$ cat config.mk
export PLATFORM = ihp-sg13g2
export DESIGN_NAME = lsu_cache_ctrl
export DESIGN_NICKNAME = d
export VERILOG_FILES = /design/src/rtl/lsu_cache_ctrl.sv
export SDC_FILE = /design/constraint.sdc
export NUM_CORES = 1
export LEC_CHECK = 0
export BUFFER_PORTS_ARGS = -buffer_cell sg13g2_buf_2
export CORE_ASPECT_RATIO = 0.8
export CORE_UTILIZATION = 55
export CTS_CLUSTER_DIAMETER = 50
export DETAILED_ROUTE_END_ITERATION = 10
export PLACE_DENSITY = 0.78
export REMOVE_ABC_BUFFERS = 1
export SLEW_MARGIN = 20
export SYNTH_ARGS = -nofsm -noshare
export SYNTH_HDL_FRONTEND = slang
export SYNTH_SLANG_ARGS = --single-unit
$ cat constraint.sdc
create_clock -name clk -period 3.3 [get_ports clk]
set_clock_uncertainty 0.2 [all_clocks]
set_input_delay 0.33 -clock clk [delete_from_list [all_inputs] [get_ports clk]]
set_output_delay 0.33 -clock clk [all_outputs]
set_load 0.05 [all_outputs]
$ cat src/rtl/lsu_cache_ctrl.sv
// Load/store unit with a direct-mapped, write-through, no-write-allocate cache.
// Misses and all stores go to memory over a req/ack/valid bus, with a timeout on the handshake.
module lsu_cache_ctrl #(
  parameter int DATA_W  = 8,
  parameter int ADDR_W  = 8,
  parameter int LINES   = 16,
  parameter int TIMEOUT = 64
) (
  input  logic              clk,
  input  logic              reset,
  input  logic              start,
  input  logic [3:0]        op,
  input  logic [ADDR_W-1:0] addr,
  input  logic [DATA_W-1:0] wdata,
  output logic              done,
  output logic [DATA_W-1:0] rdata,
  output logic              hit,
  output logic              err,
  input  logic              bus_busy,
  output logic              bus_req,
  input  logic              bus_ack,
  output logic              bus_valid,
  output logic              bus_rw,
  output logic [ADDR_W-1:0] bus_addr,
  output logic [DATA_W-1:0] bus_wdata,
  input  logic [DATA_W-1:0] bus_rdata,
  input  logic              bus_rvalid
);

  localparam int IDX_W = $clog2(LINES);
  localparam int TAG_W = ADDR_W - IDX_W;
  localparam int CNT_W = $clog2(TIMEOUT + 1);

  localparam logic [3:0] OP_LOAD  = 4'b1000;
  localparam logic [3:0] OP_STORE = 4'b1001;

  localparam logic [2:0] IDLE    = 3'd0;
  localparam logic [2:0] REQ     = 3'd1;
  localparam logic [2:0] GRANT   = 3'd2;
  localparam logic [2:0] XFER    = 3'd3;
  localparam logic [2:0] WAIT_RD = 3'd4;
  localparam logic [2:0] DONE    = 3'd5;

  logic [2:0]        state;
  logic              is_load;
  logic [ADDR_W-1:0] a_addr;
  logic [DATA_W-1:0] a_wdata;
  logic [CNT_W-1:0]  tcnt;
  logic              hit_r;
  logic              err_r;

  logic [LINES-1:0]  line_vld;
  logic [TAG_W-1:0]  line_tag  [LINES];
  logic [DATA_W-1:0] line_data [LINES];

  logic [IDX_W-1:0]  in_idx, a_idx;
  logic [TAG_W-1:0]  in_tag, a_tag;
  logic              in_hit, a_hit, timed_out;

  assign in_idx    = addr[IDX_W-1:0];
  assign in_tag    = addr[ADDR_W-1:IDX_W];
  assign a_idx     = a_addr[IDX_W-1:0];
  assign a_tag     = a_addr[ADDR_W-1:IDX_W];
  assign in_hit    = line_vld[in_idx] && (line_tag[in_idx] == in_tag);
  assign a_hit     = line_vld[a_idx] && (line_tag[a_idx] == a_tag);
  assign timed_out = (tcnt == CNT_W'(TIMEOUT - 1));

  assign done      = (state == DONE);
  assign hit       = done & hit_r;
  assign err       = done & err_r;
  assign bus_rw    = is_load;
  assign bus_addr  = a_addr;
  assign bus_wdata = a_wdata;

  always_ff @(posedge clk) begin
    if (reset) begin
      state     <= IDLE;
      is_load   <= 1'b0;
      a_addr    <= '0;
      a_wdata   <= '0;
      tcnt      <= '0;
      hit_r     <= 1'b0;
      err_r     <= 1'b0;
      rdata     <= '0;
      bus_req   <= 1'b0;
      bus_valid <= 1'b0;
      line_vld  <= '0;
    end else begin
      case (state)
        IDLE: begin
          hit_r <= 1'b0;
          err_r <= 1'b0;
          if (start && (op == OP_LOAD || op == OP_STORE)) begin
            a_addr  <= addr;
            a_wdata <= wdata;
            is_load <= (op == OP_LOAD);
            if (op == OP_LOAD && in_hit) begin
              rdata <= line_data[in_idx];
              hit_r <= 1'b1;
              state <= DONE;
            end else begin
              tcnt  <= '0;
              state <= REQ;
            end
          end
        end
        REQ: begin
          // bus_req stays high through GRANT so it falls exactly as bus_valid rises
          if (bus_req && bus_ack) begin
            state <= GRANT;
          end else if (timed_out) begin
            bus_req <= 1'b0;
            err_r   <= 1'b1;
            rdata   <= '0;
            state   <= DONE;
          end else begin
            tcnt <= tcnt + CNT_W'(1);
            if (!bus_busy) bus_req <= 1'b1;
          end
        end
        GRANT: begin
          bus_req   <= 1'b0;
          bus_valid <= 1'b1;
          state     <= XFER;
        end
        XFER: begin
          bus_valid <= 1'b0;
          if (is_load) begin
            tcnt  <= '0;
            state <= WAIT_RD;
          end else begin
            if (a_hit) line_data[a_idx] <= a_wdata;
            state <= DONE;
          end
        end
        WAIT_RD: begin
          if (bus_rvalid) begin
            line_vld[a_idx]  <= 1'b1;
            line_tag[a_idx]  <= a_tag;
            line_data[a_idx] <= bus_rdata;
            rdata            <= bus_rdata;
            state            <= DONE;
          end else if (timed_out) begin
            err_r <= 1'b1;
            rdata <= '0;
            state <= DONE;
          end else begin
            tcnt <= tcnt + CNT_W'(1);
          end
        end
        DONE:    state <= IDLE;
        default: state <= IDLE;
      endcase
    end
  end

endmodule

======== Word level (Yosys, flattened, before mapping) ========
Memory sizes are Yosys's and may differ from the RTL's. A register that Yosys moved wholly into a read port is not among the register bits.
Cells that the tools add are included.
operators by class
  $add $sub $neg .......................... 1
  multipliers ............................. 0
  divide/modulo/power cells ............... 0
  $lt $le $gt $ge ......................... 3
  equal/unequal tests ..................... 17
  shift operators ......................... 0
  multiplexer cells ....................... 49
  bitwise gates (word level) .............. 4
  reduce and logical (&&, ||, !) cells .... 18
operators with widths
  operator                                                                count
  8-bit two-way mux                                                       6
  7-bit two-way mux                                                       6
  7-bit one-hot mux with 4 select lines                                   1
  8-bit one-hot mux with 3 select lines                                   1
  1-bit two-way mux                                                       21
  16-bit bitwise OR                                                       1
  3-bit two-way mux                                                       5
  3-bit one-hot mux with 5 select lines                                   1
  2-bit != test (second input constant)                                   6
  4-bit by 5-bit < comparator with 1-bit output (second input constant)   2
  1-bit binary-select mux with 4-bit select                               2
  4-bit equality test                                                     2
  4-bit equality test (second input constant)                             2
  4-bit two-way mux                                                       2
  7-bit by 1-bit adder with 7-bit output (second input constant)          1
  7-bit by 6-bit equality test with 1-bit output (second input constant)  1
  3-bit by 2-bit equality test with 1-bit output (second input constant)  2
  3-bit equality test (second input constant)                             2
  1-bit logical AND                                                       6
  3-bit AND reduction                                                     2
  6-bit AND reduction                                                     1
  1-bit demux with 4-bit select                                           1
  4-bit by 1-bit >= comparator with 1-bit output (second input constant)  1
  1-bit one-hot mux with 2 select lines                                   2
  other kinds (12)                                                        15
storage, ports and cells
  register bits after elaboration ......... 55
  bits in latches ......................... 0
  memory bits (writable) .................. 192
  bits in read-only memories .............. 0
  bits of input ports ..................... 34
  memories kept ........................... 2
memories
  name       depth  bits a word  read ports  clocked after Yosys merged registers in  write ports  line  source
  line_data  16     8            1           0                                        1            54    logic [DATA_W-1:0] line_data [LINES];
  line_tag   16     4            2           1                                        1            53    logic [TAG_W-1:0] line_tag [LINES];

======== Logic depth before layout (Yosys ltp) ========
Gate-level depths: netlist (run 1).
  depth after elaboration ................. 9
  mapped depth ............................ 12
  gate-level depth less buffers ........... 7

======== Worst setup path after synthesis (run 1) ========
Ideal clock, no wire load.
  kind .................................... input to register
  start ................................... input port addr[3]
  end ..................................... register rdata[0]
  data arrival time ....................... 1,688 ps
  data required time ...................... 2,982 ps
  path slack .............................. 1,294 ps
  stages on the path ...................... 10
  buffers on the path ..................... 3
  path through ............................ buf_8 buf_16 mux2_1 mux4_1 mux2_1 nand4_1 nor4_2 o21ai_1 buf_2 mux2_1
between the ends
  cells in the longest elaborated chain, start to end .. 6
  elaborated cells between the ends (all ways) .. 12
  classes of those cells .................. eq/ne: 2; mux: 5; reduce/logical: 3; memory: 2
RTL lines
  element                                                                                line  source
  start, declared                                                                        13    input logic [ADDR_W-1:0] addr,
  memory 16 x 4 bit / 1-bit binary-select mux with 4-bit select (equally long branches)  -
  4-bit equality test / 1-bit two-way mux (equally long branches)                        64    assign in_hit = line_vld[in_idx] && (line_tag[in_idx] == in_tag);
  1-bit logical AND                                                                      64
  1-bit logical AND                                                                      97    if (op == OP_LOAD && in_hit) begin
  2-bit != test (no line)                                                                -
  4-bit AND reduction (no line)                                                          -
  end signal, assigned                                                                   98    rdata <= line_data[in_idx];
  end signal, assigned                                                                   141   rdata <= bus_rdata;
  end, declared                                                                          16    output logic [DATA_W-1:0] rdata,
Parallel ways exist; a longest one is shown, timed or not. The select of a mux whose other input is x is not followed.
A chain may end at the register's enable or synchronous reset.

==> results of run 1 <==
==> cell usage after synthesis <==
master / count
nor2b_1: 14
tiehi: 1
a21oi_1: 31
a22oi_1: 3
inv_1: 26
or3_1: 3
and3_1: 9
or2_1: 5
dfrbpq_1: 251
a221oi_1: 9
nand4_1: 15
nand3_1: 19
nor2_1: 25
o21ai_1: 46
mux2_1: 228
and2_1: 12
a21o_1: 7
nand2b_1: 8
buf_1: 65
nor4_1: 2
xnor2_1: 2
mux4_1: 82
buf_4: 10
and4_1: 3
nand2_1: 61
xor2_1: 1
or4_1: 5
nor4_2: 3
buf_8: 8
buf_16: 3
nor3_1: 11
inv_2: 1
nand3b_1: 5
nor2_2: 1
buf_2: 28
==> per-layer routing <==
metal | vias up | wire length (um) | global-route usage [%]
Metal1 | 4398 | - | -
Metal4 | 5 | 862 | 0.1932
Metal5 | - | 37 | 0
Metal2 | 4012 | 21570 | 22.44
Metal3 | 175 | 22860 | 18.33
==> registers in the layout, summed over array words and instances, names as in the netlist, named ones only <==
signal     cells
line_data    128
line_tag      64
line_vld      16
bus_addr       8
bus_wdata      8
rdata          8
tcnt           7
state          3
bus_req        1
bus_rw         1
bus_valid      1
err_r          1
hit_r          1
==> through the flow <==
stage | hold slack (ns) | worst slack (ns) | total power [mW] | util (%)
CTS | 0.004295 | 0.4913 | 7.583 | 66.75
floorplan | 0.06311 | 0.7916 | 4.318 | -
global placement | 0.08132 | 0.5421 | 4.410 | 60.85
detailed placement | 0.08828 | 0.5297 | 4.413 | 60.85
finish | 0.02602 | 0.4726 | 7.587 | 66.75
global route | 0.001507 | 0.3006 | 7.727 | 66.75
==> worst max-delay path, stage by stage (launching register included) <==
cell and delay (ns):
dfrbpq_1 0.31, buf_1 0.33, mux4_1 0.31, mux2_1 0.13, mux2_1 0.13, a221oi_1 0.19, a21o_1 0.16, buf_1 0.15
buf_1 0.19, nand2_1 0.38, mux2_1 0.22
==> report_power, final <==
group	internal [mW]	total, mW	switching [mW]
clock	2.17	3.19	1.02
combinational	0.127	0.260	0.132
sequential	4.13	4.14	0.00606
total	6.43	7.59	1.16
==> layout make-up <==
cell class                      instances  area share, %
Sequential cell                       251          43.79
Timing Repair Buffer                  162          4.911
Inverter                               27         0.5299
Clock buffer                           55          7.954
Multi-Input combinational cell        610          35.97
Tie cell                              251          6.487
Clock inverter                         14         0.3618
==> logic make-up (layout without fill, tap and decap cells) <==
kind of cell,count (synthesis),after routing
multiplexers,310,310
buffers and inverters,141,258
AO/OA/AOI/OAI,96,96
other,1,251
XOR/XNOR,3,3
flip-flops,251,251
AND/OR/NAND/NOR,201,201
==> how the worst max path moves through the flow <==
stage	to	slack, ns	cells after the start
2_1_floorplan	line_data[14][1]	0.79	7
3_3_place_gp	line_data[2][7]	0.54	10
3_5_place_dp	line_data[6][5]	0.53	10
4_1_cts	line_data[6][5]	0.49	10
5_1_grt	line_data[2][7]	0.30	10
6_report	line_data[6][5]	0.47	10
==> metrics.md, run 1 <==
| Metric | Value |
|---|---|
| Hold buffer count at cts | `9` |
| Max-slew headroom | `73.96%` |
| Register area | `0.01230 mm^2` |
| Max-fanout violation count | `0` |
| Synthesized area per cell | `23.68 um^2` |
| I/O pin total | `64` |
| P_leak | `1081 nW` |
| Main combinational cell family by area after synthesis | `multiplexers` |
| CP max FO | `8` |
| XOR/XNOR Fraction of Synth Area | `0.1834%` |
| Fillcell total | `1780` |
| Hold EP | `bus_addr[7]` |
| Mux cell area share after synthesis | `30.58%` |
| Synthesis Warnings | `1` |
| Root Driver | `buf_8` |
| RSZ-0062 raised after global routing | `false` |
| Total GRT Usage | `between 10 and 15%` |
| Drt total wl | `45330 um` |
| Least-Margin Pin Slew | `0.6529 ns` |
| Multi-input logic area | `0.01010 mm^2` |
| Max Freq | `0.3537 GHz` |
| Cells after DPL | `around 1300` |
| Pin count of the biggest net entering global routing | `9` |
| DP HPWL | `around 34000 um` |
| Area Overhead vs Synth | `18.25%` |
| Crit path kind | `reg2reg` |
| Initial antenna violation count | `0` |
| Data required time at the worst endpoint | `3.28 ns` |
| Initial Util | `a little under three fifths` |
| Reg-to-reg setup timing slack | `0.47 ns` |
| Maximum clock path buffer count | `3` |
| Worst hold-check path type | `in2reg` |
| Hold Crit Start | `addr[7]` |
| Clock latency on the worst-skew pair | `0.31 ns` |
| Most frequent cells in the layout | `dfrbpq_1, tiehi, mux2_1, buf_1, mux4_1` |
| Via count | `8590` |
| Post-synth top area share | `51.78%` |
| Max_cap viols | `0` |
| Syn Inst Count | `1003` |
| Largest cells by area after synthesis | `dfrbpq_1, mux2_1, mux4_1, buf_1, nand2_1` |
| GP Congestion | `0.4951` |
| Cell Area, Placed | `0.02560 mm^2` |
| Status | `finished, final reports clean` |
| FP Rows | `48` |
| Die width | `267.3 um` |
| Hold Fails Final Rpt | `0` |
| Simple-Gate Fraction of Synth Area | `a little under 8%` |
| First-pass GRT wire length | `~70000 um` |
| Post-layout minimum cycle time | `2.827 ns` |
| Area of the die | `0.05904 mm^2` |
| Setup TNS | `0 ns` |
| Post-route insts no fill | `between 1000 and 1500` |
| FF+latch count, synth | `251` |
| Worst IR Drop VDD | `0.003009 V` |
| WP data arrival | `2.81 ns` |
| CP Capture Type | `register` |
| Distinct cells, synth | `35` |
| Worst R2R End | `line_data[6][5]` |
| Post-CTS setup buffers | `0` |
| Cell taking the most area after synthesis | `dfrbpq_1` |
| Critical Path Source Type | `register` |
| CTS tree | `built` |
| Post-CTS sizing | `0` |
| Number of CTS-inserted buffers | `47` |
| Compound-cell area share of the yosys netlist | `4.003%` |
| Die height | `approximately 220 um` |
| Final worst path period share | `85.68%` |
| Vias per cell | `approximately 6.3` |
| Wire length per cell | `approximately 33 um` |
| Clk slew on worst S/H paths | `0.03 ns` |
| Antenna diodes | `0` |
| Mapped Area | `0.02375 mm^2` |
| Final setup viols | `0` |
| Grt ovf | `0` |
| Core box area | `roughly 0.042 mm^2` |
| Hold path depth | `3` |
| Initial drt markers | `474` |
| Port Buffers | `63` |
| Number of routed nets with antenna violations | `0` |
| Register area share after synthesis | `between 50% and 60%` |
| PD cells | `270.2 mW/mm^2` |
| Final net count | `1384` |
| Final instance area | `0.02808 mm^2` |
| Pins Over Slew Limit | `0` |
| Proportion of layout cells with a drive suffix above 1 | `about a tenth` |
| DRT Pass-1 Iters | `4` |
| Tapcells | `0` |
| Cells on worst reg2reg path | `10` |
| CTS Sinks | `251` |
| Vias in the first global route | `around 9000` |
| H-tree levels | `3` |
| Drt drc | `0` |
Note: power is estimated with default switching activity, not from simulation.
==> inputs of run 2 (changes only) <==
ABC_AREA = 1   (was unset)
==> metrics.md, run 2 <==
| Metric | Value |
|---|---|
| Status | `finished, final reports clean` |
| Syn Inst Count | `1810 (+80%)` |
| Worst hold-check path type | `in2reg` |
| Cells on worst reg2reg path | `17 (+7)` |
| Wire length on Metal2 | `25510 um (+18%)` |
| PD cells | `250.9 mW/mm^2 (-7.1%)` |
| DRT Pass-1 Iters | `4 (unchanged)` |
| Antenna diodes | `0 (unchanged)` |
| CTS Sinks | `251 (unchanged)` |
| Drt drc | `0 (unchanged)` |
| Drt total wl | `55340 um (+22%)` |
| Hold path depth | `3 (unchanged)` |
| Initial Util | `55.73% (-0.73 points)` |
| Fillcell total | `2466 (+39%)` |
| CP max FO | `8 (unchanged)` |
| Initial drt markers | `758 (+60%)` |
| Setup TNS | `0 ns (unchanged)` |
| Min Hold Slack | `0.02821 ns (+0.002194 ns)` |
| Commonest non-fill, non-tap cell in the layout | `nand2_1` |
| Metal3 Routed Length | `26980 um (+18%)` |
| Hold EP | `bus_wdata[6]` |
| Post-CTS sizing | `0 (unchanged)` |
| Number of CTS-inserted buffers | `46 (-2.1%)` |
| WP data arrival | `2.63 ns (-0.18 ns)` |
| Most frequent cell after synthesis | `nand2_1` |
| Distinct cells, synth | `33 (-5.7%)` |
| Largest registers | `line_data (128), line_tag (64), line_vld (16)` |
| DP HPWL | `43600 um (+28%)` |
| Number of routed nets with antenna violations | `0 (unchanged)` |
| Hold Crit Start | `wdata[6]` |
| Register area share after synthesis | `47.03% (-4.7 points)` |
| Largest cells by area after synthesis | `dfrbpq_1, nand2_1, nand3_1, o21ai_1, a21oi_1` |
| Synthesized area per cell | `14.44 um^2 (-39%)` |
| Final setup viols | `0 (unchanged)` |
| Post-CTS setup buffers | `0 (unchanged)` |
| Pin count of the biggest net entering global routing | `9 (unchanged)` |
| Mapped Area | `0.02614 mm^2 (+10%)` |
| Data required time at the worst endpoint | `3.28 ns (about the same)` |
| Area Overhead vs Synth | `14.50%` |
| CP Capture Type | `register` |
| Cell taking the most area after synthesis | `dfrbpq_1` |
| Register area | `0.01230 mm^2 (unchanged)` |
| First-pass GRT wire length | `86930 um (+26%)` |
| Least-Margin Pin Slew | `0.5191 ns (-0.1338 ns)` |
| CTS tree | `built` |
| I/O pin total | `64 (unchanged)` |
| Max-slew headroom | `79.30% (+5.3 points)` |
| Final worst path period share | `80.18% (-5.5 points)` |
| Vias per cell | `5.900 (-5.9%)` |
| Post-layout minimum cycle time | `2.646 ns (-0.1814 ns)` |
| Root Driver | `buf_8` |
| P_leak | `1203 nW (+11%)` |
| RSZ-0062 raised after global routing | `false` |
| Critical Path Source Type | `register` |
| Proportion of layout cells with a drive suffix above 1 | `9.246% (-0.46 points)` |
| Worst R2R End | `line_data[12][2]` |
| Most common library cells after synthesis | `nand2_1, nand3_1, dfrbpq_1, o21ai_1` |
| Die width | `278.8 um (+4.3%)` |
| Maximum clock path buffer count | `3 (unchanged)` |
| Reg-to-reg setup timing slack | `0.65 ns (+0.18 ns)` |
| Max_cap viols | `0 (unchanged)` |
| Area of the die | `0.06412 mm^2 (+8.6%)` |
| Die height | `230.0 um (+4.1%)` |
| Tapcells | `0 (unchanged)` |
| FF+latch count, synth | `251 (unchanged)` |
| Post-synth top area share | `47.03% (-4.7 points)` |
| Crit path kind | `reg2reg` |
| Clk slew on worst S/H paths | `0.03 ns (about the same)` |
| H-tree levels | `3 (unchanged)` |
| Biggest register | `line_data` |
| Clock latency on the worst-skew pair | `0.31 ns (about the same)` |
| Worst IR Drop VDD | `0.006887 V (+130%)` |
| Port Buffers | `63 (unchanged)` |
| Max-fanout violation count | `0 (unchanged)` |
| Multi-input logic area | `0.01092 mm^2 (+8.2%)` |
| Initial antenna violation count | `0 (unchanged)` |
| Synth Flop Type | `dfrbpq_1` |
| Synthesis Warnings | `1 (unchanged)` |
| Pins Over Slew Limit | `0 (unchanged)` |
| Grt ovf | `0 (unchanged)` |
| Routed wl Metal4 | `2819 um (+230%)` |
| Max reg flops | `128 (unchanged)` |
| Core box area | `0.04691 mm^2 (+12%)` |
| Vias in the first global route | `13080 (+43%)` |
| Most frequent cells in the layout | `nand2_1, nand3_1, dfrbpq_1, tiehi, o21ai_1` |
| FP Rows | `51 (+6.3%)` |
| GP Congestion | `0.5424 (+9.6%)` |
| Final net count | `2245 (+62%)` |
| Wire length per cell | `24.84 um (-25%)` |
| Max Freq | `0.3779 GHz (+6.9%)` |
| Via count | `13150 (+53%)` |
| Hold Fails Final Rpt | `0 (unchanged)` |
| Total GRT Usage | `11.43% (+1.3 points)` |
[run 2: cell types whose count changed in the layout (fill, tap and decap cells not counted), sizes merged, moves of 52 or more]
cell   delta
a21oi   +103
buf      +84
inv     +115
mux2    -228
mux4     -82
nand2   +458
nand3   +237
nor2     +52
o21ai   +161
[run 2: how the worst max path moves through the flow]
| stage | startpoint | end | slack [ns] |
|---|---|---|---|
| floorplan | register | line_data[15][0] | 0.24 |
| global placement | register | line_data[12][3] | 0.82 |
| detailed placement | register | line_data[12][2] | 0.72 |
| CTS | register | line_data[12][2] | 0.71 |
| global route | register | line_data[12][2] | 0.48 |
| finish | register | line_data[12][2] | 0.65 |
[run 2: where the power goes]
part | switching, mW | internal [mW] | total, mW
clock | 0.991 | 2.02 | 3.01
combinational | 0.252 | 0.0958 | 0.348
sequential | 0.00903 | 4.14 | 4.15
[run 2: per-stage QoR]
stage / cell area, um^2 / utilization (%) / cells / worst slack, ns / power, mW
final: 29930 / 63.80 / 2228 / 0.6540 / 7.510
after global routing: 29930 / 63.80 / 2228 / 0.4758 / 7.670
after CTS: 29930 / 63.80 / 2228 / 0.7104 / 7.505
after detailed placement: 27740 / 59.14 / 2162 / 0.7215 / 4.518
after global placement: 27740 / 59.14 / 2162 / 0.8221 / 4.510
after floorplan: 25880 / - / 1921 / 0.2425 / 4.373
[run 2: critical path, cell delays in order (launching register included)]
cell and delay (ns):
dfrbpq_1 0.25, buf_1 0.21, buf_1 0.21, nand2_1 0.09
nand3_1 0.06, nand3_1 0.13, a21oi_2 0.10, nor2_2 0.05
xnor2_1 0.10, nor3_2 0.12, nand2_2 0.08, nand2b_2 0.08
buf_1 0.17, buf_1 0.21, buf_1 0.20, nand2_2 0.16
nand2_1 0.06, nand2_1 0.06
[run 2: layer usage]
metal / up-vias / part of all wire [%] / track usage, %
Metal4: 4 / 5.1 / 0.07512
Metal2: 5909 / 46 / 26.32
Metal3: 525 / 49 / 19.90
Metal1: 6708 / - / -
Metal5: - / 0.045 / 0
[run 2: cell families (layout without fill, tap and decap cells)]
logic type                Yosys count  count (layout)  share of synthesized area, %
and+or+nand+nor                   905             905                         28.30
DFF                               251             251                         47.03
other                               1             251                       0.02776
xor gates and xnor gates            5               5                        0.2776
AOI/OAI and AO/OA                 367             367                         13.21
buffers and inverters             281             449                         11.15
[run 2: cell type report]
class                           count  share of cell area (%)
Clock inverter                     14                  0.3334
Clock buffer                       51                   6.928
Tie cell                          251                   6.086
Sequential cell                   251                   41.08
Inverter                          142                   2.794
Timing Repair Buffer              242                   6.286
Multi-Input combinational cell   1277                   36.50
[run 2: repair_timing]
action	in CTS	in global routing
hold endpoints to repair	2	0
hold buffers	1	0
setup endpoints to repair	0	0
==> inputs of run 3 (changes only) <==
PLACE_DENSITY = 0.81   (was 0.78)
clock period = 2.3 ns   (was 3.3 ns; I/O delays follow)
==> metrics.md, run 3 (synthesis results as in run 2) <==
| Metric | Value |
|---|---|
| Grt ovf | `0 (unchanged)` |
| Die height | `230.0 um (unchanged)` |
| Cells on worst reg2reg path | `15 (-2)` |
| Max Freq | `0.4621 GHz (+22%)` |
| Largest registers | `line_data (128), line_tag (64), line_vld (16)` |
| Number of CTS-inserted buffers | `46 (unchanged)` |
| Max-fanout violation count | `0 (unchanged)` |
| Area of the die | `0.06412 mm^2 (unchanged)` |
| P_leak | `1185 nW (-1.5%)` |
| Post-layout minimum cycle time | `2.164 ns (-0.4818 ns)` |
| Min Hold Slack | `0.06445 ns (+0.03624 ns)` |
| Biggest register | `line_data` |
| CP max FO | `8 (unchanged)` |
| PD cells | `360.1 mW/mm^2 (+44%)` |
| Hold Fails Final Rpt | `0 (unchanged)` |
| Initial Util | `55.73% (unchanged)` |
| Reg-to-reg setup timing slack | `0.14 ns (-0.52 ns)` |
| Worst setup path endpoint | `line_data[4][7]` |
| FP Rows | `51 (unchanged)` |
| DRT Pass-1 Iters | `5 (+1)` |
| Via count | `13380 (+1.8%)` |
| RSZ-0062 raised after global routing | `false` |
| Least-Margin Pin Slew | `0.6725 ns (+0.1533 ns)` |
| Proportion of layout cells with a drive suffix above 1 | `10.40% (+1.2 points)` |
| Total GRT Usage | `11.42% (about the same)` |
| Post-route insts no fill | `2269 (+1.8%)` |
| Util after Layout | `65.27% (+1.5 points)` |
| CTS Sinks | `251 (unchanged)` |
| Status | `finished, final reports clean` |
| GP Congestion | `0.5564 (+2.6%)` |
| Clk slew on worst S/H paths | `0.03 ns (about the same)` |
| CP Capture Type | `register` |
| Pins Over Slew Limit | `0 (unchanged)` |
| Die width | `278.8 um (unchanged)` |
| Final worst path period share | `94.10% (+14 points)` |
| Max-slew headroom | `73.18% (-6.1 points)` |
| Worst IR Drop VDD | `0.006257 V (-9.1%)` |
| Final setup viols | `0 (unchanged)` |
| Initial antenna violation count | `0 (unchanged)` |
| Commonest non-fill, non-tap cell in the layout | `nand2_1` |
| Critical Path Source Type | `register` |
| Root Driver | `buf_8` |
| Initial drt markers | `826 (+9.0%)` |
| Area Overhead vs Synth | `17.12%` |
| Data required time at the worst endpoint | `2.28 ns (-1.00 ns)` |
| Max_cap viols | `0 (unchanged)` |
| Cells after DPL | `2182 (+0.93%)` |
| I/O pin total | `64 (unchanged)` |
| Maximum clock path buffer count | `3 (unchanged)` |
| Max reg flops | `128 (unchanged)` |
| Antenna diodes | `0 (unchanged)` |
| Crit path kind | `reg2reg` |
| Worst hold-check path type | `in2reg` |
| CTS tree | `built` |
| Drt total wl | `56250 um (+1.7%)` |
| Clock latency on the worst-skew pair | `0.31 ns (about the same)` |
| Most frequent cells in the layout | `nand2_1, nand3_1, tiehi, dfrbpq_1, o21ai_1` |
| H-tree levels | `3 (unchanged)` |
| DP HPWL | `43300 um (-0.67%)` |
| Setup TNS | `0 ns (unchanged)` |
| Core box area | `0.04691 mm^2 (unchanged)` |
| Number of routed nets with antenna violations | `0 (unchanged)` |
| Port Buffers | `63 (unchanged)` |
| Worst slack at placement | `0.1130 ns (-0.6086 ns)` |
| Vias in the first global route | `13160 (+0.60%)` |
| WP data arrival | `2.15 ns (-0.48 ns)` |
| First-pass GRT wire length | `86910 um (about the same)` |
| Drt drc | `0 (unchanged)` |
| Final Worst Setup Slack | `0.1358 ns (-0.5182 ns)` |
| Wire length per cell | `24.79 um (-0.18%)` |
| Pin count of the biggest net entering global routing | `9 (unchanged)` |
| Vias per cell | `5.898 (about the same)` |
| Tapcells | `0 (unchanged)` |
| Final net count | `2282 (+1.6%)` |
| Worst R2R End | `line_data[4][7]` |
run 3: worst min-delay path by stage:
stage	startpoint	endpoint	slack [ns]	depth (start not counted)
global placement	line_data[6][7]	line_data[6][7]	0.08	2
floorplan	err_r	err_r	0.06	2
CTS	reset	state[1]	0.04	3
detailed placement	line_data[4][6]	line_data[4][6]	0.08	2
finish	reset	state[1]	0.06	3
global route	bus_rdata[6]	rdata[6]	0.05	5
run 3: cell type report:
| cell class | count | area (um^2) |
|---|---|---|
| Fill cell | 2369 | 16300 |
| Sequential cell | 251 | 12300 |
| Clock inverter | 15 | 94.35 |
| Tie cell | 251 | 1822 |
| Timing Repair Buffer | 279 | 2431 |
| Clock buffer | 54 | 2210 |
| Inverter | 142 | 836.4 |
| Multi-Input combinational cell | 1277 | 10920 |
run 3: timing repair:
item / CTS / global route
gates resized for setup: 0 / 5
setup endpoints to repair: 0 / 80
setup buffers: 0 / 2
hold buffers: 16 / 0
endpoints found under the hold margin: 15 / 0
run 3: critical path: stages (launching register included):
cell      delay, ns
dfrbpq_2       0.24
buf_1          0.20
a21oi_1        0.11
o21ai_1        0.08
nand3_1        0.11
nand3_1        0.06
nand2_1        0.08
xnor2_1        0.12
nor3_2         0.09
nand2_2        0.08
nand2b_2       0.12
buf_8          0.12
buf_2          0.12
buf_1          0.13
nand3_1        0.11
nand2_1        0.07
run 3: metrics by stage:
stage          power, mW  area [um^2]
6_report           11.03        30620
5_1_grt            11.25        30620
4_1_cts            11.01        30590
3_5_place_dp       6.497        28020
3_3_place_gp       6.486        28020
2_1_floorplan      6.274        25880
run 3: power by group:
group / total (mW) / internal (mW) / switching, mW
Clock: 4.53 / 3.08 / 1.45
Combinational: 0.532 / 0.163 / 0.370
Sequential: 5.96 / 5.94 / 0.0135
Total: 11.0 / 9.19 / 1.84
run 3: layer usage:
layer / vias up / part of all wire, % / track usage (%) / wire length [um]
Metal4: 8 / 4.9 / 0.2458 / 2763
Metal5: - / 0.082 / 0 / 46
Metal1: 6775 / - / - / -
Metal2: 6121 / 46 / 25.61 / 26040
Metal3: 479 / 49 / 20.29 / 27400
